**src/rtl/hls_mc_bridge_pkg.sv**
```systemverilog
// Shared definitions for hls_mc_bridge: command packing layout, pop kinds and
// the error word returned when the watchdog (HLS_MC_BRIDGE_TIMEOUT_EN) fires.
package hls_mc_bridge_pkg;

  localparam int MASK_W = 4;
  localparam logic [31:0] ERR_PATTERN = 32'hDEAD_BEEF;

  // Kernel command word, MSB first: {write, mask[3:0], data, address}.
  function automatic int cmd_width(input int data_w, input int addr_w);
    return 1 + MASK_W + data_w + addr_w;
  endfunction

  typedef enum logic [1:0] {
    POP_NONE,
    POP_INVALID,
    POP_SERVE,
    POP_TIMEOUT
  } pop_kind_e;

endpackage

```
**src/rtl/hls_order_fifo.sv**
```systemverilog
// Small synchronous FIFO remembering the channel of every outstanding read,
// so responses can be returned in issue order.
module hls_order_fifo #(
  parameter int WIDTH = 2,
  parameter int DEPTH = 4
) (
  input  logic                     clk,
  input  logic                     rst_n,
  input  logic                     push,
  input  logic [WIDTH-1:0]         push_data,
  input  logic                     pop,
  output logic [WIDTH-1:0]         head,
  output logic [$clog2(DEPTH):0]   count,
  output logic                     full,
  output logic                     empty
);
  localparam int PTR_W = $clog2(DEPTH);
  localparam int CNT_W = PTR_W + 1;

  logic [WIDTH-1:0] mem [DEPTH];
  logic [PTR_W-1:0] wr_ptr;
  logic [PTR_W-1:0] rd_ptr;
  logic             do_push;
  logic             do_pop;

  assign full    = (count == CNT_W'(DEPTH));
  assign empty   = (count == '0);
  assign do_push = push && !full;
  assign do_pop  = pop && !empty;
  assign head    = mem[rd_ptr];

  // Storage needs no reset; only the pointers and count define validity.
  always_ff @(posedge clk) begin
    if (do_push) mem[wr_ptr] <= push_data;
  end

  always_ff @(posedge clk or negedge rst_n) begin
    if (!rst_n) begin
      wr_ptr <= '0;
      rd_ptr <= '0;
      count  <= '0;
    end else begin
      if (do_push) wr_ptr <= wr_ptr + PTR_W'(1);
      if (do_pop)  rd_ptr <= rd_ptr + PTR_W'(1);
      count <= count + CNT_W'(do_push) - CNT_W'(do_pop);
    end
  end

endmodule

```
**src/rtl/hls_mc_bridge.sv**
```systemverilog
// CPU simple-bus to multi-kernel HLS ap_fifo bridge with in-order read returns.
// Optional watchdog and drop counters are built when HLS_MC_BRIDGE_TIMEOUT_EN is defined.
module hls_mc_bridge
  import hls_mc_bridge_pkg::*;
#(
  parameter int DATA_WIDTH      = 32,
  parameter int ADDR_WIDTH      = 32,
  parameter int NUM_CH          = 2,
  parameter int CH_SEL_LSB      = 12,
  parameter int MAX_OUTSTANDING = 4,
  parameter int TIMEOUT_CYCLES  = 1024
) (
  input  logic                                                  clk,
  input  logic                                                  rst_n,
  input  logic                                                  io_bus_cmd_valid,
  output logic                                                  io_bus_cmd_ready,
  input  logic [ADDR_WIDTH-1:0]                                 io_bus_cmd_payload_address,
  input  logic [DATA_WIDTH-1:0]                                 io_bus_cmd_payload_data,
  input  logic [3:0]                                            io_bus_cmd_payload_mask,
  input  logic                                                  io_bus_cmd_payload_write,
  output logic                                                  io_bus_rsp_valid,
  output logic [DATA_WIDTH-1:0]                                 io_bus_rsp_payload_data,
  output logic [NUM_CH*cmd_width(DATA_WIDTH, ADDR_WIDTH)-1:0]   hls_cmd_din,
  output logic [NUM_CH-1:0]                                     hls_cmd_write,
  input  logic [NUM_CH-1:0]                                     hls_cmd_full_n,
  input  logic [NUM_CH*DATA_WIDTH-1:0]                          hls_rsp_dout,
  input  logic [NUM_CH-1:0]                                     hls_rsp_empty_n,
  output logic [NUM_CH-1:0]                                     hls_rsp_read,
  output logic                                                  timeout_err
);
  localparam int CH_BITS = $clog2(NUM_CH + 1);
  localparam int CMD_W   = cmd_width(DATA_WIDTH, ADDR_WIDTH);
  localparam int CNT_W   = $clog2(MAX_OUTSTANDING) + 1;
  // A mis-parameterised bridge refuses all traffic instead of misrouting it.
  localparam bit CFG_OK  = (CH_SEL_LSB + CH_BITS <= ADDR_WIDTH) &&
                           (MAX_OUTSTANDING >= 2) && (TIMEOUT_CYCLES >= 1);

  logic [CH_BITS-1:0]    cmd_ch;
  logic [CH_BITS-1:0]    head_ch;
  logic                  cmd_ch_ok;
  logic                  head_ch_ok;
  logic                  sel_full_n;
  logic                  sel_empty_n;
  logic [DATA_WIDTH-1:0] sel_dout;
  logic [CMD_W-1:0]      payload;
  logic [CNT_W-1:0]      order_count;
  logic                  order_full;
  logic                  order_empty;
  logic                  room;
  logic                  accept;
  logic                  push;
  logic                  pop;
  pop_kind_e             pop_kind;
  logic                  rsp_valid_q;
  logic [DATA_WIDTH-1:0] rsp_data_q;

  assign cmd_ch     = io_bus_cmd_payload_address[CH_SEL_LSB +: CH_BITS];
  assign cmd_ch_ok  = (cmd_ch < CH_BITS'(NUM_CH));
  assign head_ch_ok = (head_ch < CH_BITS'(NUM_CH));
  assign payload    = {io_bus_cmd_payload_write, io_bus_cmd_payload_mask,
                       io_bus_cmd_payload_data, io_bus_cmd_payload_address};

  always_comb begin
    sel_full_n  = 1'b0;
    sel_empty_n = 1'b0;
    sel_dout    = '0;
    for (int i = 0; i < NUM_CH; i++) begin
      if (cmd_ch == CH_BITS'(i)) sel_full_n = hls_cmd_full_n[i];
      if (head_ch == CH_BITS'(i)) begin
        sel_empty_n = hls_rsp_empty_n[i];
        sel_dout    = hls_rsp_dout[i*DATA_WIDTH +: DATA_WIDTH];
      end
    end
  end

  assign room   = !order_full && (order_count < CNT_W'(MAX_OUTSTANDING));
  assign io_bus_cmd_ready = CFG_OK && rst_n && (!cmd_ch_ok || sel_full_n) &&
                            (io_bus_cmd_payload_write || room);
  assign accept = io_bus_cmd_valid && io_bus_cmd_ready;
  assign push   = accept && !io_bus_cmd_payload_write;

  // Every slice shows the payload; only the addressed one carries the write bit.
  always_comb begin
    hls_cmd_din   = '0;
    hls_cmd_write = '0;
    for (int i = 0; i < NUM_CH; i++) begin
      if (rst_n)
        hls_cmd_din[i*CMD_W +: CMD_W] =
          {io_bus_cmd_payload_write && (cmd_ch == CH_BITS'(i)), payload[CMD_W-2:0]};
      hls_cmd_write[i] = accept && (cmd_ch == CH_BITS'(i));
    end
  end

  hls_order_fifo #(
    .WIDTH (CH_BITS),
    .DEPTH (MAX_OUTSTANDING)
  ) u_order_fifo (
    .clk       (clk),
    .rst_n     (rst_n),
    .push      (push),
    .push_data (cmd_ch),
    .pop       (pop),
    .head      (head_ch),
    .count     (order_count),
    .full      (order_full),
    .empty     (order_empty)
  );

`ifdef HLS_MC_BRIDGE_TIMEOUT_EN
  localparam int WD_W = $clog2(TIMEOUT_CYCLES + 1);

  logic [2:0]            drop_cnt [NUM_CH];
  logic [NUM_CH-1:0]     silent_pop;
  logic [WD_W-1:0]       wd_cnt;
  logic                  head_dropping;
  logic                  stalled;
  logic                  timeout_q;
  logic [DATA_WIDTH-1:0] err_word;

  always_comb begin
    head_dropping = 1'b0;
    for (int i = 0; i < NUM_CH; i++) begin
      silent_pop[i] = (drop_cnt[i] != 3'd0) && hls_rsp_empty_n[i];
      if (head_ch == CH_BITS'(i)) head_dropping = (drop_cnt[i] != 3'd0);
    end
    for (int b = 0; b < DATA_WIDTH; b++) err_word[b] = ERR_PATTERN[b % 32];
  end

  assign stalled     = !order_empty && head_ch_ok && !sel_empty_n;
  assign timeout_err = timeout_q;

  // Watchdog restarts on any pop; a timeout leaves one late datum to discard.
  always_ff @(posedge clk or negedge rst_n) begin
    if (!rst_n) begin
      wd_cnt    <= '0;
      timeout_q <= 1'b0;
      for (int i = 0; i < NUM_CH; i++) drop_cnt[i] <= 3'd0;
    end else begin
      if (pop)          wd_cnt <= '0;
      else if (stalled) wd_cnt <= wd_cnt + WD_W'(1);
      if (pop_kind == POP_TIMEOUT) timeout_q <= 1'b1;
      for (int i = 0; i < NUM_CH; i++) begin
        if (pop_kind == POP_TIMEOUT && head_ch == CH_BITS'(i) && drop_cnt[i] != 3'd7)
          drop_cnt[i] <= drop_cnt[i] + 3'd1;
        else if (silent_pop[i])
          drop_cnt[i] <= drop_cnt[i] - 3'd1;
      end
    end
  end
`else
  assign timeout_err = 1'b0;
`endif

  always_comb begin
    pop_kind = POP_NONE;
    if (!order_empty) begin
      if (!head_ch_ok) pop_kind = POP_INVALID;
`ifdef HLS_MC_BRIDGE_TIMEOUT_EN
      else if (sel_empty_n) pop_kind = head_dropping ? POP_NONE : POP_SERVE;
      else if (wd_cnt == WD_W'(TIMEOUT_CYCLES - 1)) pop_kind = POP_TIMEOUT;
`else
      else if (sel_empty_n) pop_kind = POP_SERVE;
`endif
    end
  end

  assign pop = (pop_kind != POP_NONE);

  always_comb begin
    hls_rsp_read = '0;
    for (int i = 0; i < NUM_CH; i++) begin
      hls_rsp_read[i] = (pop_kind == POP_SERVE) && (head_ch == CH_BITS'(i));
`ifdef HLS_MC_BRIDGE_TIMEOUT_EN
      if (silent_pop[i]) hls_rsp_read[i] = 1'b1;
`endif
    end
  end

  always_ff @(posedge clk or negedge rst_n) begin
    if (!rst_n) begin
      rsp_valid_q <= 1'b0;
      rsp_data_q  <= '0;
    end else begin
      rsp_valid_q <= pop;
      case (pop_kind)
        POP_SERVE:   rsp_data_q <= sel_dout;
`ifdef HLS_MC_BRIDGE_TIMEOUT_EN
        POP_TIMEOUT: rsp_data_q <= err_word;
`endif
        default:     rsp_data_q <= '0;
      endcase
    end
  end

  assign io_bus_rsp_valid        = rsp_valid_q;
  assign io_bus_rsp_payload_data = rsp_data_q;

endmodule

```
**config.mk**
```make
export PLATFORM = ihp-sg13g2
export DESIGN_NAME = hls_mc_bridge
export DESIGN_NICKNAME = d
export VERILOG_FILES = /design/src/rtl/hls_mc_bridge_pkg.sv /design/src/rtl/hls_order_fifo.sv /design/src/rtl/hls_mc_bridge.sv
export SDC_FILE = /design/constraint.sdc
export NUM_CORES = 1
export LEC_CHECK = 0
export BUFFER_PORTS_ARGS = -buffer_cell sg13g2_buf_2
export CORE_MARGIN = 17
export CORE_UTILIZATION = 41
export CTS_CLUSTER_SIZE = 8
export DETAILED_ROUTE_END_ITERATION = 8
export GPL_TIMING_DRIVEN = 1
export HOLD_SLACK_MARGIN = 0.15
export PLACE_DENSITY = 0.89
export SYNTH_ARGS = -nofsm -noshare
export SYNTH_HDL_FRONTEND = slang
export SYNTH_SLANG_ARGS = --single-unit
```
**constraint.sdc**
```tcl
create_clock -name clk -period 3.9 [get_ports clk]
set_clock_uncertainty 0.05 [all_clocks]
set_input_delay 0.78 -clock clk [delete_from_list [all_inputs] [get_ports clk]]
set_output_delay 0.78 -clock clk [all_outputs]
set_load 0.02 [all_outputs]
```
==> run metrics, run 1 <==
outcome finished, final reports clean; most frequent cells in the layout 316 x buf_2, 71 x and2_1, 48 x dfrbpq_1, 35 x inv_1, 32 x a22oi_1; htree depth 3; TritonCTS clock tree done; CP arrival 1790 ps; hold_buf cts 0; detailed-router iteration count before antenna repair 5; leak pwr 308 nW; final instance area 7400 um^2; Crit Path Class input port to output pin; Synth Area per Inst 15.0 um^2; Starting Density 42.2%; top-area cell type share of the netlist area 48.7%; pre-CTS WS 1280 ps; RSZ-0062 raised after global routing false; max-fanout violation count 0; die height 143 um; routed wire length 18100 um; first-pass GRT wire length 24100 um; vias per cell 5.13; crit end category output pin; ant diodes 0; Resized Gates After CTS 0; Post-Synthesis Cells 322; Well-Tap Cells 0; FF-to-FF setup slack 2280 ps; core footprint 11400 um^2; Final Hold Vio Count 0; DRC violation total after the first TritonRoute iteration 168; Min-Delay Path Class flip-flop to flip-flop; CTS Buf Count 9; setup_tns 0 ps; share of cells above drive strength 1 55.5%; via count 3044; grt total ovfl 0; yosys warns 1; Routed WL per cell 30.6 um; Worst-path clk slew 40 ps; most common cell after layout, fill and taps aside buf_2; # DRC 0; CTS max path bufs 2; GPL Wtd Cong 0.620; Clk Latency, worst-skew pair 230 ps; Slew Viols, Final 0; area leader, netlist dfrbpq_1; Synth Cell Area 4830 um^2; num rows 28; nets 735; register bit total from synthesis 48; fin crit share 67.2%; die width 143 um; power per cell area 271 nW/um^2; Final Setup Violations 0; setup bufs post-CTS 0; Critical Path Start Type input port; largest cells by area after synthesis dfrbpq_1 49%, and2_1 13%, buf_1 13%, a22oi_1 7.2%, inv_1 3.9%; port bufs 315; Peak VDD IR 2540 uV; Worst EP required 3070 ps; gr usage total 11.0%; initial antenna violation count 0; largest net degree at the start of global routing 9; IO Pins 317; DIE AREA 20300 um^2; Setup WS post-layout 1280 ps; Sink Count 48; remaining antenna violation count 0; Max Cap Viol 0; crit path time final 2620 ps; CP max FO 8; sequential fraction of the synthesis area 48.7%; post-DP HPWL 16300 um; Syn-to-layout area delta 53.3%; count of different cell masters after synthesis 27; placed instance area 7270 um^2; max_slew headroom 85.0%; FMAX 382 MHz; Root Driver buf_4; number of global-route vias before repair 3008; Least-Margin Pin Slew 377 ps
==> through the flow <==
| step | cells | hold slack, ps | total power, mW | util (%) |
|---|---|---|---|---|
| floorplan | 329 | 235 | 1.50 | - |
| global route | 593 | 281 | 2.10 | 64.7 |
| detailed placement | 584 | 261 | 1.83 | 63.6 |
| CTS | 593 | 272 | 2.01 | 64.7 |
| global placement | 584 | 257 | 1.80 | 63.6 |
| finish | 593 | 270 | 2.01 | 64.7 |
==> kinds of logic after synthesis <==
| logic type | count (synthesis) | share of synthesized area [%] |
|---|---|---|
| other cells | 2 | 0.301 |
| mux | 11 | 4.96 |
| flops | 48 | 48.7 |
| xor+xnor | 5 | 1.50 |
| compound gates | 35 | 7.76 |
| simple gates | 100 | 19.2 |
| buf+inv | 121 | 17.6 |
==> worst max-delay path, cell delays in order <==
cell	delay (ps)
buf_2	110
buf_2	140
buf_1	150
buf_1	170
buf_1	170
and2_1	140
buf_2	120
==> cell usage after synthesis <==
master	count
a22oi_1	32
xnor2_1	2
dfrbpq_1	48
nand3_1	2
and3_1	1
nand2_1	3
nor3_1	5
nor4_2	1
nor2b_1	1
nor2_2	1
o21ai_1	3
and2_1	71
mux2_1	9
nand3b_1	1
nand2b_1	2
buf_1	84
mux4_1	2
nor4_1	2
or3_1	1
buf_8	2
tielo	1
nand2_2	1
tiehi	1
nor2_1	7
nor3_2	1
xor2_1	3
inv_1	35
==> where the power goes <==
| part | total, mW | internal (mW) | switching, mW |
|---|---|---|---|
| Clock | 0.185 | 0.0847 | 0.0999 |
| Sequential | 1.07 | 0.999 | 0.0695 |
| Combinational | 0.755 | 0.320 | 0.435 |
| Total | 2.01 | 1.40 | 0.604 |
==> path summary, 6_finish.rpt <==
check                      cells past startpoint                           to                    from
min reg2reg                                    1       u_order_fifo.rd_ptr[1]  u_order_fifo.rd_ptr[1]
min                                            1       u_order_fifo.rd_ptr[1]  u_order_fifo.rd_ptr[1]
min in group asynchronous                      2  io_bus_rsp_payload_data[22]                   rst_n
max reg2reg                                    7  io_bus_rsp_payload_data[25]  u_order_fifo.rd_ptr[0]
max in group asynchronous                      3  io_bus_rsp_payload_data[26]                   rst_n
max                                            7             hls_cmd_din[117]                   rst_n
==> routing by layer <==
| layer | GRT usage [%] | vias to the layer above | wire (um) | share of wire, % |
|---|---|---|---|---|
| Metal3 | 16.3 | 99 | 7510 | 41 |
| Metal4 | 0.114 | 0 | 534 | 2.9 |
| Metal5 | 0 | - | 0 | 0 |
| Metal1 | - | 1530 | - | - |
| Metal2 | 29.0 | 1415 | 10100 | 56 |
==> registers in the layout, summed over array words and instances (netlist names) <==
register,count
io_bus_rsp_payload_data,32
u_order_fifo.rd_ptr,2
u_order_fifo.mem,8
u_order_fifo.wr_ptr,2
u_order_fifo.count,3
io_bus_rsp_valid,1
==> layout make-up <==
type,count,area (um^2)
Clock buffer,9,131
Fill cell,596,4030
Inverter,35,191
Multi-Input combinational cell,151,1610
Sequential cell,48,2350
Tie cell,9,65.3
Timing Repair Buffer,341,3050
(Power assumes the default switching activity.)
==> inputs of run 2 (changes only) <==
- ABC_AREA: unset -> 1
- CORE_UTILIZATION: 41 -> 36
- PLACE_DENSITY: 0.89 -> 0.79
- clock period: 3.9 -> 2.3 ns (I/O delays scaled with it)
==> run 2 against run 1 <==
Clock power up 66%. Critical path depth up 2. Setup slack worse by 860 ps. Non-clock buffer count down 2. Area after synthesis up 12%. Synthesized cell count up 33%. Flip-flop and latch count unchanged. First-iteration DRC count down 7.7%. Die area up 21%. Largest cell class unchanged. Global-route usage down 1.5 points. Sequential share of layout area down 2.2 points. Cell count up 18%.
==> run metrics, run 2 <==
grt total ovfl 0; setup bufs post-CTS 0; Root Driver buf_4; top layer in use Metal4; via count 3273; initial antenna violation count 0; Sink Count 48; Routed WL per cell 25.7 um; Worst EP required 1790 ps; most frequent CP cell nand2_2; vias per cell 4.68; DIE AREA 24500 um^2; fin crit share 81.6%; power per cell area 378 nW/um^2; IO Pins 317; Crit-path slowest cell dfrbpq_1; num rows 31; most common cell in the synthesized netlist nand2_1; die height 157 um; count of different cell masters after synthesis 25; largest net degree at the start of global routing 9; top cells by count, synth 97 x nand2_1, 82 x inv_1, 76 x buf_1, 48 x dfrbpq_1, 34 x and2_1; TritonCTS clock tree done; Final Hold Vio Count 0; ys flop type dfrbpq_1; largest cells by area after synthesis dfrbpq_1 44%, nand2_1 13%, buf_1 10%, inv_1 8.3%, a21o_1 7.5%; setup_tns 0 ps; crit path time final 1880 ps; htree depth 3; CP max stage delay 270 ps; pre-CTS WS 492 ps; Post-Synthesis Cells 428; max reg flops 32; Syn-to-layout area delta 47.3%; Final Non-Filler Cells 700; most frequent cells in the layout 316 x buf_2, 97 x nand2_1, 82 x inv_1, 48 x dfrbpq_1, 34 x and2_1; top-area cell type share of the netlist area 43.5%; routed wl Metal4 266 um; CP arrival 1370 ps; sequential fraction of the synthesis area 43.5%; DRC violation total after the first TritonRoute iteration 155; Peak VDD IR 7800 uV; Clk Latency, worst-skew pair 230 ps; Critical Path Start Type flip-flop; Placed Instances 691; CTS Buf Count 9; overall power 3.01 mW; yosys warns 1; core footprint 14300 um^2; most common cell after layout, fill and taps aside buf_2; Starting Density 37.8%; Resized Gates After CTS 0; hold_buf cts 0; ant diodes 0; Min-Delay Path Class flip-flop to flip-flop; GPL Wtd Cong 0.747; register bit total from synthesis 48; number of global-route vias before repair 3471; crit-path cells inv_4 > nand2_2 > nand3_1 > nand2_2 > nand3_1 > nand2_1 > nand2_2 > nor2_2 > buf_2; leak pwr 458 nW; Max Cap Viol 0; FMAX 533 MHz; die width 157 um; Crit Path Class flip-flop to output pin; CP max FO 7; Synth Area per Inst 12.6 um^2; max_slew headroom 91.2%; max-fanout violation count 0; nets 842; detailed-router iteration count before antenna repair 4; routed wire length 18000 um; Metal3 WL post-DR 9210 um; WL Metal2 8530 um; area leader, netlist dfrbpq_1; outcome finished, final reports clean; port bufs 315; Worst-path clk slew 40 ps; share of cells above drive strength 1 48.3%; # DRC 0; Slew Viols, Final 0; crit end category output pin; Final Setup Violations 0; RSZ-0062 raised after global routing false; CTS max path bufs 2; post-DP HPWL 16300 um; Setup WS post-layout 424 ps; Synth Cell Area 5410 um^2; remaining antenna violation count 0; Hold Slack 245 ps; gr usage total 9.46%; Least-Margin Pin Slew 220 ps; Well-Tap Cells 0; first-pass GRT wire length 25500 um
run 2: layout make-up:
type | count | area, um^2
flip-flops and latches | 48 | 2350
inverters | 84 | 464
fillers | 792 | 6330
tie cells | 9 | 65.3
repair buffers | 339 | 3030
clock buffers | 9 | 131
multi-input cells | 211 | 1920
run 2: logic make-up after synthesis:
logic type	count (synthesis)	synth area share (%)
AO/OA/AOI/OAI	43	9.47
XOR/XNOR	5	1.34
buffers and inverters	167	20.8
flip-flops	48	43.5
other	2	0.269
AND/OR/NAND/NOR	163	24.6
run 2: per-layer routing:
metal | global-route usage (%) | vias up
Metal1 | - | 1777
Metal2 | 21.6 | 1438
Metal4 | 0 | 0
Metal3 | 16.7 | 58
Metal5 | 0 | -
run 2: where the power goes:
part	internal [mW]	switching (mW)
Clock	0.144	0.164
Combinational	0.447	0.624
Sequential	1.54	0.0866
Total	2.13	0.875
run 2: final timing paths:
path	startpoint	end	slack (ps)	cells past startpoint
setup / recovery	u_order_fifo.rd_ptr[0]	hls_rsp_read[1]	420	9
hold / removal	u_order_fifo.mem[3][0]	u_order_fifo.mem[3][0]	250	2
setup reg to reg	u_order_fifo.rd_ptr[0]	io_bus_rsp_payload_data[4]	600	12
hold reg to reg	u_order_fifo.mem[3][0]	u_order_fifo.mem[3][0]	250	2
max in group asynchronous	rst_n	io_bus_rsp_payload_data[11]	960	5
min in group asynchronous	rst_n	u_order_fifo.wr_ptr[0]	560	2
run 2: metrics by stage:
stage               utilization (%)  cell area [um^2]
finish                         55.7              7960
global route                   55.7              7960
CTS                            55.7              7960
detailed placement             54.8              7830
global placement               54.8              7830
floorplan                         -              5460
run 2: critical path: cells and delay by family, from the launching register on:
family,cells,cell delay [ps]
flip-flops,1,270
AND/OR/NAND/NOR,7,660
buffers and inverters,2,210
==> inputs of run 3 (changes only) <==
- clock period: 2.3 -> 1.6 ns (I/O delays scaled with it)
==> run 3 against run 2 <==
Sequential power rose by 45%. First-iteration DRC count fell by 19%. Critical path depth did not move. Combinational power rose by 55%. Clock power rose by 47%. Via count rose by 4.4%. Critical path type unchanged.
==> run metrics, run 3 (same netlist as run 2, synthesis figures left out) <==
outcome finished, final reports clean; htree depth 3; via count 3416; Worst-path clk slew 50 ps; number of global-route vias before repair 3605; fin crit share 95.9%; Sink Count 48; post-DP HPWL 16800 um; share of cells above drive strength 1 49.4%; TritonCTS clock tree done; Final Setup Violations 0; port bufs 315; hold_buf cts 0; CP max stage delay 240 ps; initial antenna violation count 0; Hold Path Depth 2; setup_tns 0 ps; Worst EP required 1230 ps; # fillers 790; Syn-to-layout area delta 50.2%; num rows 31; CTS Buf Count 9; Routed WL per cell 26.5 um; crit end category output pin; leak pwr 449 nW; Least-Margin Pin Slew 214 ps; largest net degree at the start of global routing 9; Hold Crit Endpoint io_bus_rsp_payload_data[9]; # DRC 0; core footprint 14300 um^2; FF-to-FF setup slack 130 ps; vias per cell 4.79; crit path time final 1530 ps; Clk Latency, worst-skew pair 230 ps; area of the multi-input gates 1930 um^2; DIE AREA 24500 um^2; Crit Path Class flip-flop to output pin; capturing point of the worst reg2reg path io_bus_rsp_payload_data[11]; Starting Density 37.8%; remaining antenna violation count 0; most frequent cells in the layout 322 x buf_2, 93 x nand2_1, 81 x inv_1, 47 x dfrbpq_1, 34 x and2_1; routed wire length 18900 um; Critical Path Start Type flip-flop; most frequent CP cell nand2_2; IO Pins 317; grt total ovfl 0; nets 855; max_slew headroom 91.5%; crit-path cells inv_4 > nand2_2 > nand3_1 > nand2_2 > nand3_1 > nand2_1 > nand2_2 > nor2_2 > buf_8; Hold Slack 222 ps; CP max FO 6; die height 157 um; Crit-path slowest cell dfrbpq_2; detailed-router iteration count before antenna repair 4; CP arrival 1160 ps; power per cell area 551 nW/um^2; ant diodes 0; FMAX 652 MHz; CTS max path bufs 2; Slew Viols, Final 0; final instance area 8120 um^2; Crit Reg-Reg Startpoint u_order_fifo.rd_ptr[0]; gr usage total 9.98%; max reg flops 32; max-fanout violation count 0; Worst Min Path Start hls_rsp_dout[41]; die width 157 um; Peak VDD IR 10200 uV; post-layout util 56.8%; Final Hold Vio Count 0; GPL Wtd Cong 0.743; Well-Tap Cells 0; RSZ-0062 raised after global routing true; placed instance area 7880 um^2; DRC violation total after the first TritonRoute iteration 125; most common cell after layout, fill and taps aside buf_2; first-pass GRT wire length 26700 um; FF-to-FF path depth 11; Root Driver buf_4; Max Cap Viol 0; Min-Delay Path Class input port to flip-flop; Register Area 2350 um^2
## run 3: worst max path at each step
stage | start | endpoint | slack, ps | cells past startpoint
6_report | u_order_fifo.rd_ptr[0] | hls_rsp_read[1] | 70 | 9
2_1_floorplan | rst_n | hls_cmd_din[131] | 230 | 6
3_5_place_dp | u_order_fifo.rd_ptr[0] | io_bus_rsp_payload_data[12] | 70 | 11
4_1_cts | u_order_fifo.rd_ptr[0] | hls_rsp_read[1] | 30 | 9
3_3_place_gp | u_order_fifo.rd_ptr[0] | io_bus_rsp_payload_data[6] | 160 | 11
5_1_grt | u_order_fifo.rd_ptr[0] | hls_rsp_read[0] | -40 | 10
## run 3: report_power, final
part / switching (mW) / total [mW] / internal [mW]
sequential: 0.139 / 2.36 / 2.22
combinational: 0.950 / 1.66 / 0.709
clock: 0.246 / 0.453 / 0.207
total: 1.33 / 4.47 / 3.13
## run 3: stage by stage
step / cells / setup WS (ps) / power (mW)
2_1_floorplan: 435 / 226 / 3.33
3_3_place_gp: 697 / 155 / 3.87
3_5_place_dp: 697 / 73.9 / 3.94
4_1_cts: 708 / 29.5 / 4.40
5_1_grt: 713 / -37.4 / 4.71
6_report: 713 / 65.5 / 4.47
## run 3: area by class of cell
class | instances | area share [%]
tie cells | 9 | 0.805
inverters | 84 | 5.74
repair buffers | 352 | 39.1
flip-flops and latches | 48 | 29.0
multi-input cells | 211 | 23.8
clock buffers | 9 | 1.61
## run 3: timing repair
item | in CTS | in global routing
pin swaps | 2 | 8
setup buffers | 2 | 5
resized for setup | 1 | 11
setup endpoints to repair | 2 | 31
endpoints found under the hold margin | 0 | 0
## run 3: worst max-delay path: cells and delay by family (launching register included)
| kind | cells | cell delay, ps |
|---|---|---|
| buffers and inverters | 2 | 170 |
| and+or+nand+nor | 7 | 550 |
| DFF | 1 | 240 |
## run 3: metal layers
layer	up-vias	GRT usage (%)	wire [um]
Metal1	1801	-	-
Metal2	1571	22.5	9030
Metal4	0	0	219
Metal5	-	0	0
Metal3	44	17.8	9670
